===== src/rtl/sevenseg_scan_ctrl.sv =====
// Eight-digit seven-segment scan controller: two 16-bit sources, per-frame snapshot.
// Optional leading-zero blanking per half when SEVENSEG_LZB_EN is defined.
module sevenseg_scan_ctrl #(
  parameter int DIV   = 100000,
  parameter int BLANK = 4
) (
  input  logic        clk,
  input  logic        rst,
  input  logic [15:0] i_value_a,
  input  logic [15:0] i_value_b,
  input  logic [7:0]  i_dp,
  input  logic        i_en,
  output logic [7:0]  o_an,
  output logic [6:0]  o_seg,
  output logic        o_dp,
  output logic        o_frame
);

  localparam int CW = (DIV > 1) ? $clog2(DIV) : 1;

  logic [CW-1:0] r_cnt;
  logic [2:0]    r_idx;
  logic [15:0]   r_snap_a;
  logic [15:0]   r_snap_b;
  logic [7:0]    r_an;
  logic [6:0]    r_seg;
  logic          r_dp;
  logic          r_frame;

  logic          w_tick;
  logic          w_wrap;
  logic          w_lit;
  logic [15:0]   w_half;
  logic [15:0]   w_upper;
  logic [3:0]    w_nib;
  logic [6:0]    w_glyph;
  logic [6:0]    w_seg;

  function automatic logic [6:0] hex_decode(input logic [3:0] n);
    logic [6:0] g;
    g = 7'h7F;
    unique case (n)
      4'h0: g = 7'h40;
      4'h1: g = 7'h79;
      4'h2: g = 7'h24;
      4'h3: g = 7'h30;
      4'h4: g = 7'h19;
      4'h5: g = 7'h12;
      4'h6: g = 7'h02;
      4'h7: g = 7'h78;
      4'h8: g = 7'h00;
      4'h9: g = 7'h10;
      4'hA: g = 7'h08;
      4'hB: g = 7'h03;
      4'hC: g = 7'h46;
      4'hD: g = 7'h21;
      4'hE: g = 7'h06;
      4'hF: g = 7'h0E;
    endcase
    return g;
  endfunction

  assign w_tick  = (r_cnt == CW'(DIV - 1));
  assign w_wrap  = w_tick && (r_idx == 3'd7);
  assign w_lit   = i_en && (r_cnt >= CW'(BLANK));
  assign w_half  = r_idx[2] ? r_snap_b : r_snap_a;
  assign w_upper = w_half >> {r_idx[1:0], 2'b00};
  assign w_nib   = w_upper[3:0];
  assign w_glyph = hex_decode(w_nib);

`ifdef SEVENSEG_LZB_EN
  // Blank a digit when it and every more-significant digit of its half are zero
  always_comb begin
    w_seg = w_glyph;
    if ((r_idx[1:0] != 2'd0) && (w_upper == 16'h0))
      w_seg = 7'h7F;
  end
`else
  always_comb begin
    w_seg = w_glyph;
  end
`endif

  always_ff @(posedge clk) begin
    if (rst) begin
      r_cnt    <= '0;
      r_idx    <= '0;
      r_snap_a <= '0;
      r_snap_b <= '0;
      r_an     <= 8'hFF;
      r_seg    <= 7'h7F;
      r_dp     <= 1'b1;
      r_frame  <= 1'b0;
    end else begin
      r_cnt   <= w_tick ? '0 : r_cnt + 1'b1;
      if (w_tick)
        r_idx <= r_idx + 3'd1;
      if (w_wrap) begin
        r_snap_a <= i_value_a;
        r_snap_b <= i_value_b;
      end
      r_frame <= w_wrap;
      r_an    <= w_lit ? ~(8'b1 << r_idx) : 8'hFF;
      r_seg   <= w_seg;
      r_dp    <= ~i_dp[r_idx];
    end
  end

  assign o_an    = r_an;
  assign o_seg   = r_seg;
  assign o_dp    = r_dp;
  assign o_frame = r_frame;

endmodule


===== config.mk =====
export PLATFORM = asap7
export DESIGN_NAME = sevenseg_scan_ctrl
export DESIGN_NICKNAME = d
export VERILOG_FILES = /design/src/rtl/sevenseg_scan_ctrl.sv
export SDC_FILE = /design/constraint.sdc
export NUM_CORES = 1
export LEC_CHECK = 0
export BUFFER_PORTS_ARGS = -buffer_cell BUFx2_ASAP7_75t_R
export CELL_PAD_IN_SITES_DETAIL_PLACEMENT = 0
export CELL_PAD_IN_SITES_GLOBAL_PLACEMENT = 2
export CORE_ASPECT_RATIO = 0.9
export CORE_MARGIN = 1
export CORE_UTILIZATION = 36
export CORNER = BC
export DETAILED_ROUTE_END_ITERATION = 7
export HOLD_SLACK_MARGIN = 10.0
export PLACE_DENSITY_LB_ADDON = 0.3
export SYNTH_ARGS = -nofsm -noshare
export SYNTH_HDL_FRONTEND = slang
export SYNTH_SLANG_ARGS = --single-unit

===== constraint.sdc =====
# times in ps, capacitances in fF
create_clock -name clk -period 316 [get_ports clk]
set_input_delay 0 -clock clk [delete_from_list [all_inputs] [get_ports clk]]
set_output_delay 0 -clock clk [all_outputs]
set_load 1 [all_outputs]

* After elaboration in Yosys (flattened, before gate mapping) *
Memories as Yosys holds them, arrays and structs flattened. A register that Yosys moved wholly into a read port is not among the register bits.
Index checks and enable logic that the tools add are counted.
Widths: inputs -> output; s select.

operators by class
  add/subtract/negate cells = 2
  multipliers = 0
  divide/modulo/power cells = 0
  order comparisons = 2
  equal/unequal tests = 2
  shifts and indexed selects = 2
  muxes and demuxes = 3
  bitwise gates (word level) = 3
  reductions and logical operators = 4

operators by type and width
  operator               number
  $add 17x1->17 const B  1
  $eq 17x17->1 const B   1
  $ge 17x3->1 const B    1
  $mux 16                1
  $shr 16x4->4           1
  $not 8->8              1
  $shl 1x3->8 const A    1
  $lt 3x4->1 const B     1
  $reduce_or 2->1        2
  $add 3x1->3 const B    1
  $bmux 1 s3             1
  $eq 3x3->1 const B     1
  $logic_and 1x1->1      2
  $not 1->1              2
  $mux 1                 1

word-level totals
  register bits = 62
  latch bits = 0
  memory bits (writable) = 0
  ROM bits = 112
  output and inout port bits = 17
  word-level logic and storage cells = 26
  memories = 1

memories
  memory           words  width  read ports  clocked after Yosys merged registers in  write ports  line  text
  (no name shown)  16     7      1           1                                        0            42    unique case (n)

* Logic depth before layout (Yosys ltp) *
Gate-level depths: netlist (run 1).

  word-level depth = 4
  gate-level depth with buffers = 9
  depth with buffers taken out = 7

* Least setup slack after synthesis (run 1) *
OpenSTA, ideal clock, no wires.

  path kind = register to register
  start = register r_cnt[0]
  end = register r_cnt[16]
  setup time = 14.9 ps
  arrival time = 270.2 ps
  setup slack = 30.8 ps
  cell stages (with the launch flop) = 9
  cell sequence = DFFHQNx1 -> OR5x1 -> BUFx3 -> OR5x1 -> OR4x1 -> OR3x1 -> OR3x1 -> XOR2x2 -> AND2x4

between the ends
  word-level cells in the longest chain between the ends = 2
  elaborated cells on any way between the ends = 3

ends and longest elaborated chain
  item                                                                   line  text
  start: declaration                                                     21    logic [CW-1:0] r_cnt;
  start signal: assignment                                               95    r_cnt <= w_tick ? '0 : r_cnt + 1'b1;
  parallel branches: the longest is 2 deep, another holds $add 17x1->17  --

Several ways; the timed one is not identified.
A chain may end at the register's enable or synchronous reset.

* Worst setup path after layout (run 1) *
Ends and elaborated chain as after synthesis.

==> impl_metrics.toml, run 1 <==
[synth]
ys_warn_count = 1
ys_seq_elements = 69
avgSynthCellArea_um2 = 0.1308
seq_area_frac_synth_pct = 44.83
synthCells = 343
netlist_area_um2 = 44.88
ys_types = 29
syn-num-nets = 386

[placement]
place_congestion = 0.5371
place_inst = 462
detailed_place.area_um2 = 50.30
place_hpwl_um = 619.6
portBuffers = 59

[pwr]
power_leakage_nw = 39.35
total_power_mw = 0.6418
ir_worst_vdd_uv = 3329
powerDensity_nw_per_um2 = 10220

[sta]
setup-violations-final = 0
hold_violations = 0
min_period_ps = 278.1
max_freq_ghz = 3.596
slew_headroom_pct = 75.17
tightest_slew_ps = 79.46
fin_skew_ps = 3.406
period_share_pct = 88.01
finalMaxSlewViolations = 0
rsz0062_at_grt = "false"
fin_setup_tns_ps = 0

[cts]
ctsLongestPathBuffers = 2
cts-resized-gates = 0
cts_tree = "done"
cts_sinks = 69
cts_root_buf = "BUFx4"
path_clk_slew_ps = 19
numCtsBuffers = 9
postCtsSetupRepairBufs = 0
clk_latency_ps = 47
cts_hold_buf = 103
htreeDepth = 3

[critical_path]
critPathMaxFanout = 5
crit_type = "register to register"
crit_required_ps = 355
rr_startpoint = "r_cnt[0]"
reg2reg_depth = 7
arrival_ps = 317
crit_path_end_kind = "register"
r2r-end = "r_cnt[16]"
cp-start-kind = "register"
r2r_slack_ps = 38

[detailed_routing]
dr.pass1.iters = 4
drc = 0
ant_nets = 0
drt_iter0_markers = 101
vias_per_cell = 5.925
drt-total-wl_um = 999
vias = 3697
wl_per_cell_um = 1.601

[layout]
drive_gt1_share_pct = 49.09
area_growth_pct = 39.90
fin_cells = 624
nets = 586
seq_area_um2 = 20.12
multi_input_area_um2 = 20.60
nFillCells = 645
antennaDiodeCount = 0
design_area_um2 = 62.78

[min_path]
min_from = "i_value_a[0]"
hold_class = "input port to register"
hold_depth = 6
hold_end = "r_snap_a[0]"

[floorplan]
die_w_um = 13.77
die_area_um2 = 173.4
rows = 38
start_util_pct = 37.33
fp.coreArea_um2 = 120.2
io_pins = 60
die_h_um = 12.59

[grt]
grt_pass1_vias = 3331
overflow = 0
grt_max_degree = 34
grt_pass1_wl_mm = 1.516
track_usage_pct = 6.702

[outcome]
status = "finished, final reports clean"

[flow_run]
maxCapViolations = 0
how the worst max path moves through the flow:
stage,from,end,slack [ps],depth (start not counted)
global placement,r_cnt[0],r_cnt[16],39,7
finish,r_cnt[0],r_cnt[16],38,7
CTS,r_cnt[0],r_cnt[16],39,7
global route,r_cnt[0],r_cnt[16],30,7
detailed placement,r_cnt[0],r_cnt[16],37,7
floorplan,r_cnt[0],r_cnt[16],31,8
flip-flops by register name, indices dropped and copies added, names as in the netlist:
name,cells
o_an,8
o_dp,1
o_frame,1
o_seg,7
r_cnt,17
r_idx,3
r_snap_a,16
r_snap_b,16
layout make-up:
type,count,area share (%)
Multi-Input combinational cell,194,32.81
Clock buffer,14,2.694
Timing Repair Buffer,211,24.64
Tap cell,76,3.530
Clock inverter,2,0.2322
Sequential cell,69,32.05
Inverter,58,4.041
worst max-delay path: stages (launching register included):
cell and delay [ps]:
DFFHQNx1 50, OR5x1 35, OR5x1 45, OR4x1 38, OR3x1 34, OR3x1 27, XOR2x2 26, AND2x4 13
synth_stat cells, drive strengths merged:
| master | count | area share (%) |
|---|---|---|
| AO21 | 13 | 2.5 |
| OR3 | 23 | 4.5 |
| OR5 | 4 | 1.0 |
| AOI211 | 1 | 0.39 |
| AO211 | 1 | 0.52 |
| AND2 | 14 | 2.9 |
| OA21 | 6 | 1.4 |
| MAJ | 1 | 0.29 |
| NOR2 | 6 | 1.2 |
| OR2 | 7 | 1.4 |
| OR4 | 10 | 2.3 |
| AO22 | 32 | 9.4 |
| OA33 | 1 | 0.32 |
| NAND2 | 19 | 3.7 |
| INV | 58 | 5.7 |
| AOI21 | 1 | 0.26 |
| DFFHQN | 69 | 45 |
| AND3 | 22 | 4.3 |
| XNOR2 | 4 | 1.4 |
| BUF | 22 | 3.6 |
| OA211 | 5 | 1.3 |
| XOR2 | 3 | 1.1 |
| OAI21 | 7 | 1.8 |
| AO221 | 6 | 1.9 |
| AND5 | 1 | 0.26 |
| AND4 | 5 | 1.1 |
| NOR3 | 2 | 0.71 |
logic make-up after synthesis:
logic type / after synthesis / share of synthesized area (%)
buf+inv: 80 / 9.259
xor+xnor: 7 / 2.502
simple gates: 113 / 23.29
fa+ha+maj: 1 / 0.2924
flops: 69 / 44.83
compound gates: 73 / 19.82
layout by cell type (no fill, tap or decap):
master    synthesis  final
OA21x2            6      6
OAI21x1           7      7
AND5x1            1      1
BUFx12            0      2
BUFx4             0      9
MAJx2             1      1
OR5x1             4      4
OR2x2             7      7
NAND2x1          19     19
AO211x2           1      1
AOI211x1          1      1
AO221x1           6      6
BUFx4f            0      2
INVx1            58     58
NOR2x1            6      6
AOI21x1           1      1
OA211x2           5      5
OR3x1            23     23
AND4x1            5      5
AND2x4            1      1
AND2x2           13     13
BUFx2            21    206
XOR2x2            3      3
AO21x1           13     13
XNOR2x2           4      4
BUFx3             1      6
DFFHQNx1         69     69
INVx3             0      2
AO22x1           32     32
OR4x1            10     10
OA33x2            1      1
NOR3x1            2      2
AND3x1           22     22
routing by layer:
layer	wire length [µm]	track usage, %	part of all wire (%)	vias to the layer above
M1	-	-	-	1572
M2	427	15.77	43	1945
M3	473	12.32	47	144
M4	66	2.395	6.6	36
M5	32	2.456	3.2	0
M6	0	0	0	0
M7	0	0	0	-
where the power goes:
| part | internal [mW] | switching, mW | total (mW) |
|---|---|---|---|
| combinational | 0.0404 | 0.0190 | 0.0595 |
| sequential | 0.330 | 0.00214 | 0.332 |
| clock | 0.133 | 0.118 | 0.250 |
| total | 0.503 | 0.139 | 0.642 |
per-stage QoR:
| step | util, % | setup slack [ps] | hold WS (ps) |
|---|---|---|---|
| floorplan | - | 30.85 | 2.601 |
| global route | 52.22 | 30.05 | 11.13 |
| global placement | 41.84 | 38.66 | 14.14 |
| detailed placement | 41.84 | 36.92 | 14.33 |
| finish | 52.22 | 37.89 | 12.24 |
| CTS | 49.61 | 38.70 | -4.182 |
Note: power is estimated with default switching activity, not from simulation.
==> run 2, diff against run 1 <==
--- a/config.mk
+++ b/config.mk
@@ -10,8 +10,9 @@
 export CELL_PAD_IN_SITES_GLOBAL_PLACEMENT = 2
 export CORE_ASPECT_RATIO = 0.9
 export CORE_MARGIN = 1
-export CORE_UTILIZATION = 36
+export CORE_UTILIZATION = 38
 export CORNER = BC
+export CTS_BUF_LIST = BUFx8_ASAP7_75t_R
 export DETAILED_ROUTE_END_ITERATION = 7
 export HOLD_SLACK_MARGIN = 10.0
 export PLACE_DENSITY_LB_ADDON = 0.3
==> constraint.sdc (replaced) <==
# times in ps, capacitances in fF
create_clock -name clk -period 280 [get_ports clk]
set_input_delay 0 -clock clk [delete_from_list [all_inputs] [get_ports clk]]
set_output_delay 0 -clock clk [all_outputs]
set_load 1 [all_outputs]
==> impl_metrics.toml, run 2 (same netlist as run 1, synthesis figures left out) <==
[layout]
multi_input_area_um2 = 20.62
top_regs = "r_cnt x17, r_snap_a x16, r_snap_b x16"
drive_gt1_share_pct = 48.80
area_growth_pct = 39.64
nFillCells = 603
mostFrequentLayoutCell = "BUFx2"
largest_register_ffs = 17
top_register = "r_cnt"
seq_area_um2 = 20.12
antennaDiodeCount = 0
final_cell_mix = "196 x BUFx2, 69 x DFFHQNx1, 58 x INVx1, 32 x AO22x1"
nets = 581

[floorplan]
rows = 37
die_h_um = 12.31
die_w_um = 13.46
die_area_um2 = 165.6
start_util_pct = 39.43
io_pins = 60
fp.coreArea_um2 = 113.8

[cts]
cts_tree = "done"
path_clk_slew_ps = 12
clk_latency_ps = 41
cts_sinks = 69
ctsLongestPathBuffers = 2
numCtsBuffers = 9
cts_root_buf = "BUFx8"
postCtsSetupRepairBufs = 0
htreeDepth = 3

[sta]
fin_setup_tns_ps = 0
slew_headroom_pct = 74.72
tightest_slew_ps = 80.88
hold_violations = 0
hold_ws_ps = 10.87
rsz0062_at_grt = "false"
fin_skew_ps = 2.896
max_freq_ghz = 3.829
min_period_ps = 261.2
setup-violations-final = 0
finalMaxSlewViolations = 0
period_share_pct = 93.28

[critical_path]
r2r-end = "r_snap_b[8]"
reg2reg_depth = 7
cp-start-kind = "register"
crit_required_ps = 316
crit_path_end_kind = "register"
rr_startpoint = "r_cnt[2]"
cp-startpoint = "r_cnt[2]"
crit_type = "register to register"
critPathMaxFanout = 32
r2r_slack_ps = 19
endpoint = "r_snap_b[8]"
arrival_ps = 297

[grt]
track_usage_pct = 7.028
grt_max_degree = 34
grt_pass1_vias = 3494
overflow = 0
grt_pass1_wl_mm = 1.506

[detailed_routing]
drt_iter0_markers = 40
drc = 0
m4WireLength_um = 59
drt-m2-wl_um = 430
ant_nets = 0
m3_length_um = 440
wl_per_cell_um = 1.551
drt-total-wl_um = 957
vias = 3635
vias_per_cell = 5.891
dr.pass1.iters = 2

[pwr]
switchingPower_mw = 0.1687
power_switching_share_pct = 22.71
power_leakage_nw = 39.72
combPwrFrac_pct = 8.8
ir_worst_vdd_uv = 3956
p_seq_share_pct = 50.6
clkPwrFrac_pct = 40.6
powerDensity_nw_per_um2 = 11860
p_int_mw = 0.5743

[placement]
portBuffers = 59
place_hpwl_um = 621.6
place_congestion = 0.5198

[min_path]
min_from = "i_en"
hold_class = "input port to register"

[flow_run]
maxCapViolations = 0

[outcome]
status = "finished, final reports clean"
## run 2: changes by cell type in the layout (fill, tap and decap cells not counted), sizes merged
cell / change
BUF: -10
INV: +5
## run 2: power by group through the flow
stage / sequential, mW / combinational [mW] / clock [mW]
finish: 0.376 / 0.0653 / 0.302
global route: 0.376 / 0.0683 / 0.318
CTS: 0.376 / 0.0541 / 0.306
detailed placement: 0.388 / 0.0332 / 0
global placement: 0.388 / 0.0332 / 0
floorplan: 0.388 / 0.0165 / 0
## run 2: final cells by class
type	instances	area share [%]
multi-input combinational	194	32.90
sequential	69	32.11
timing repair buffer	206	24.20
inverter	58	4.048
tap	74	3.443
clock buffer	9	2.513
clock inverter	7	0.7911
## run 2: stage by stage
| stage | total power [mW] | instances | worst slack (ps) | area [µm²] | utilization [%] |
|---|---|---|---|---|---|
| after CTS | 0.7366 | 582 | 21.52 | 60.11 | 52.81 |
| after floorplan | 0.4046 | 343 | 0.4790 | 44.89 | - |
| after global routing | 0.7621 | 617 | 14.02 | 62.66 | 55.05 |
| after global placement | 0.4210 | 464 | 18.74 | 50.61 | 44.46 |
| after detailed placement | 0.4211 | 464 | 16.94 | 50.61 | 44.46 |
| final | 0.7431 | 617 | 18.82 | 62.66 | 55.05 |
## run 2: worst min path at each step
stage                   end  slack [ps]  cells after the start
3_5_place_dp    r_snap_b[4]          14                      2
4_1_cts                o_dp           1                      5
6_report            o_an[2]          11                      4
3_3_place_gp   r_snap_a[15]          14                      2
2_1_floorplan   r_snap_a[0]           3                      1
5_1_grt             o_an[4]          11                      4
## run 2: per-layer routing
metal  up-vias  share of wire [%]  GRT usage, %
M4          30                6.2         2.961
M3         121                 46         12.89
M1        1562                  -             -
M5           0                2.7         2.165
M7           -                  0             0
M6           0                  0             0
M2        1922                 45         16.57
## run 2: critical path: stages (launching register included)
cell and delay (ps):
DFFHQNx1 45, OR5x1 38, BUFx3 20, OR5x1 37, OR2x2 24, OA21x2 38
AO22x1 29, BUFx2 14
## run 2: repair_timing
action,4_1_cts,5_1_grt
hold buffers,102,35
setup endpoints to repair,0,0
hold endpoints to repair,52,34
gates resized for setup,0,0
==> run 3, diff against run 2 <==
--- a/config.mk
+++ b/config.mk
@@ -15,7 +15,7 @@
 export CTS_BUF_LIST = BUFx8_ASAP7_75t_R
 export DETAILED_ROUTE_END_ITERATION = 7
 export HOLD_SLACK_MARGIN = 10.0
-export PLACE_DENSITY_LB_ADDON = 0.3
+export PLACE_DENSITY_LB_ADDON = 0.1
 export SYNTH_ARGS = -nofsm -noshare
 export SYNTH_HDL_FRONTEND = slang
 export SYNTH_SLANG_ARGS = --single-unit
==> impl_metrics.toml, run 3 (same netlist as run 1, synthesis figures left out) <==
[detailed_routing]
drc = 0
m3_length_um = 440
vias_per_cell = 5.912
ant_nets = 0
wl_per_cell_um = 1.587
drt-total-wl_um = 976
vias = 3636
drt-m2-wl_um = 440
drt_iter0_markers = 44
m4WireLength_um = 63
dr.pass1.iters = 2

[cts]
path_clk_slew_ps = 11
cts_tree = "done"
clk_latency_ps = 40
cts_root_buf = "BUFx8"
ctsLongestPathBuffers = 2
cts_sinks = 69
postCtsSetupRepairBufs = 0
numCtsBuffers = 9
htreeDepth = 3

[layout]
antennaDiodeCount = 0
top_register = "r_cnt"
final_cell_mix = "196 x BUFx2, 69 x DFFHQNx1, 60 x INVx1, 32 x AO22x1"
drive_gt1_share_pct = 48.24
nets = 581
area_growth_pct = 39.67
largest_register_ffs = 17
fin_cells = 615
design_area_um2 = 62.68
top_regs = "r_cnt x17, r_snap_a x16, r_snap_b x16"
mostFrequentLayoutCell = "BUFx2"

[critical_path]
path_common_cell = "OR5x1"
rr_startpoint = "r_cnt[2]"
r2r_slack_ps = 23
crit_required_ps = 316
reg2reg_depth = 7
crit_path_cell_trace = "OR5x1 -> BUFx3 -> OR5x1 -> OR2x2 -> OA21x2 -> AO22x1 -> BUFx2"
cp-start-kind = "register"
crit_type = "register to register"
arrival_ps = 293
crit_family = "simple AND/OR/NAND/NOR gates"
critPathBufInv = 2
critPathMaxFanout = 32
crit_path_end_kind = "register"
r2r-end = "r_snap_a[3]"
cpPeakStageDelay_ps = 45
crit_path_top_delay_cell = "DFFHQNx1"

[placement]
place_congestion = 0.5276
detailed_place.area_um2 = 50.72
place_hpwl_um = 632.5
portBuffers = 59
place_inst = 464

[floorplan]
die_area_um2 = 165.6
fp.coreArea_um2 = 113.8
die_w_um = 13.46
die_h_um = 12.31
rows = 37
start_util_pct = 39.43
io_pins = 60

[sta]
fin_skew_ps = 2.208
slew_headroom_pct = 75.90
hold_ws_ps = 10.84
max_freq_ghz = 3.891
hold_violations = 0
finalMaxSlewViolations = 0
min_period_ps = 257.0
setup-violations-final = 0
fin_setup_tns_ps = 0
tightest_slew_ps = 77.12
period_share_pct = 91.80
rsz0062_at_grt = "false"

[min_path]
min_from = "i_en"
hold_class = "input port to register"
hold_end = "o_an[6]"
hold_depth = 4

[outcome]
status = "finished, final reports clean"

[flow_run]
maxCapViolations = 0

[grt]
grt_pass1_vias = 3462
grt_pass1_wl_mm = 1.565
track_usage_pct = 7.469
grt_max_degree = 34
overflow = 0

[pwr]
power_leakage_nw = 39.97
powerDensity_nw_per_um2 = 11770
ir_worst_vdd_uv = 3687
[run 3: changes by cell type in the layout (fill, tap and decap cells not counted)]
cell	previous run	this run
BUFx6f	0	2
INVx5	1	0
INVx4	1	0
INVx1	58	60
BUFx3	10	8
INVx2	4	1
BUFx8	9	10
[run 3: repair_timing]
| item | in CTS | in global routing |
|---|---|---|
| hold buffers | 102 | 35 |
| endpoints found under the hold margin | 48 | 34 |
| gates resized for setup | 0 | 0 |
[run 3: metrics by stage]
stage	util, %	power [mW]	worst slack (ps)
after floorplan	-	0.4046	0.4790
after global placement	44.56	0.4210	26.87
after detailed placement	44.56	0.4211	23.71
after CTS	52.82	0.7344	25.33
after global routing	55.07	0.7586	15.48
final	55.07	0.7378	22.97
[run 3: worst max path at each step]
stage / from / endpoint / slack (ps) / cells past startpoint
after detailed placement: r_cnt[2] / r_cnt[16] / 24 / 7
after floorplan: r_cnt[0] / r_cnt[16] / 0.5 / 8
final: r_cnt[2] / r_snap_a[3] / 23 / 7
after global routing: r_cnt[2] / r_snap_a[10] / 15 / 7
after global placement: r_cnt[2] / r_cnt[16] / 27 / 7
after CTS: r_cnt[2] / r_snap_a[6] / 25 / 7
[run 3: power breakdown]
group | total, mW | internal, mW | switching, mW
registers | 0.377 | 0.375 | 0.00205
clock network | 0.296 | 0.165 | 0.131
logic | 0.0651 | 0.0440 | 0.0211
total | 0.738 | 0.584 | 0.154
[run 3: worst min-delay path: stages]
cell   delay (ps)
BUFx2          11
INVx1           6
OR3x1          19
OR3x1          15
[run 3: final cells by class]
cell class	count	area, µm²
Fill cell	605	51.15
Inverter	58	2.537
Sequential cell	69	20.12
Clock inverter	4	0.2187
Tap cell	74	2.158
Timing Repair Buffer	206	15.28
Clock buffer	10	1.750
Multi-Input combinational cell	194	20.62
[run 3: metal layers]
layer	part of all wire [%]	up-vias	global-route usage, %
M3	45	135	13.82
M5	3.2	0	2.751
M4	6.5	32	3.350
M2	45	1909	16.84
M6	0	0	0
M1	-	1560	-
M7	0	-	0
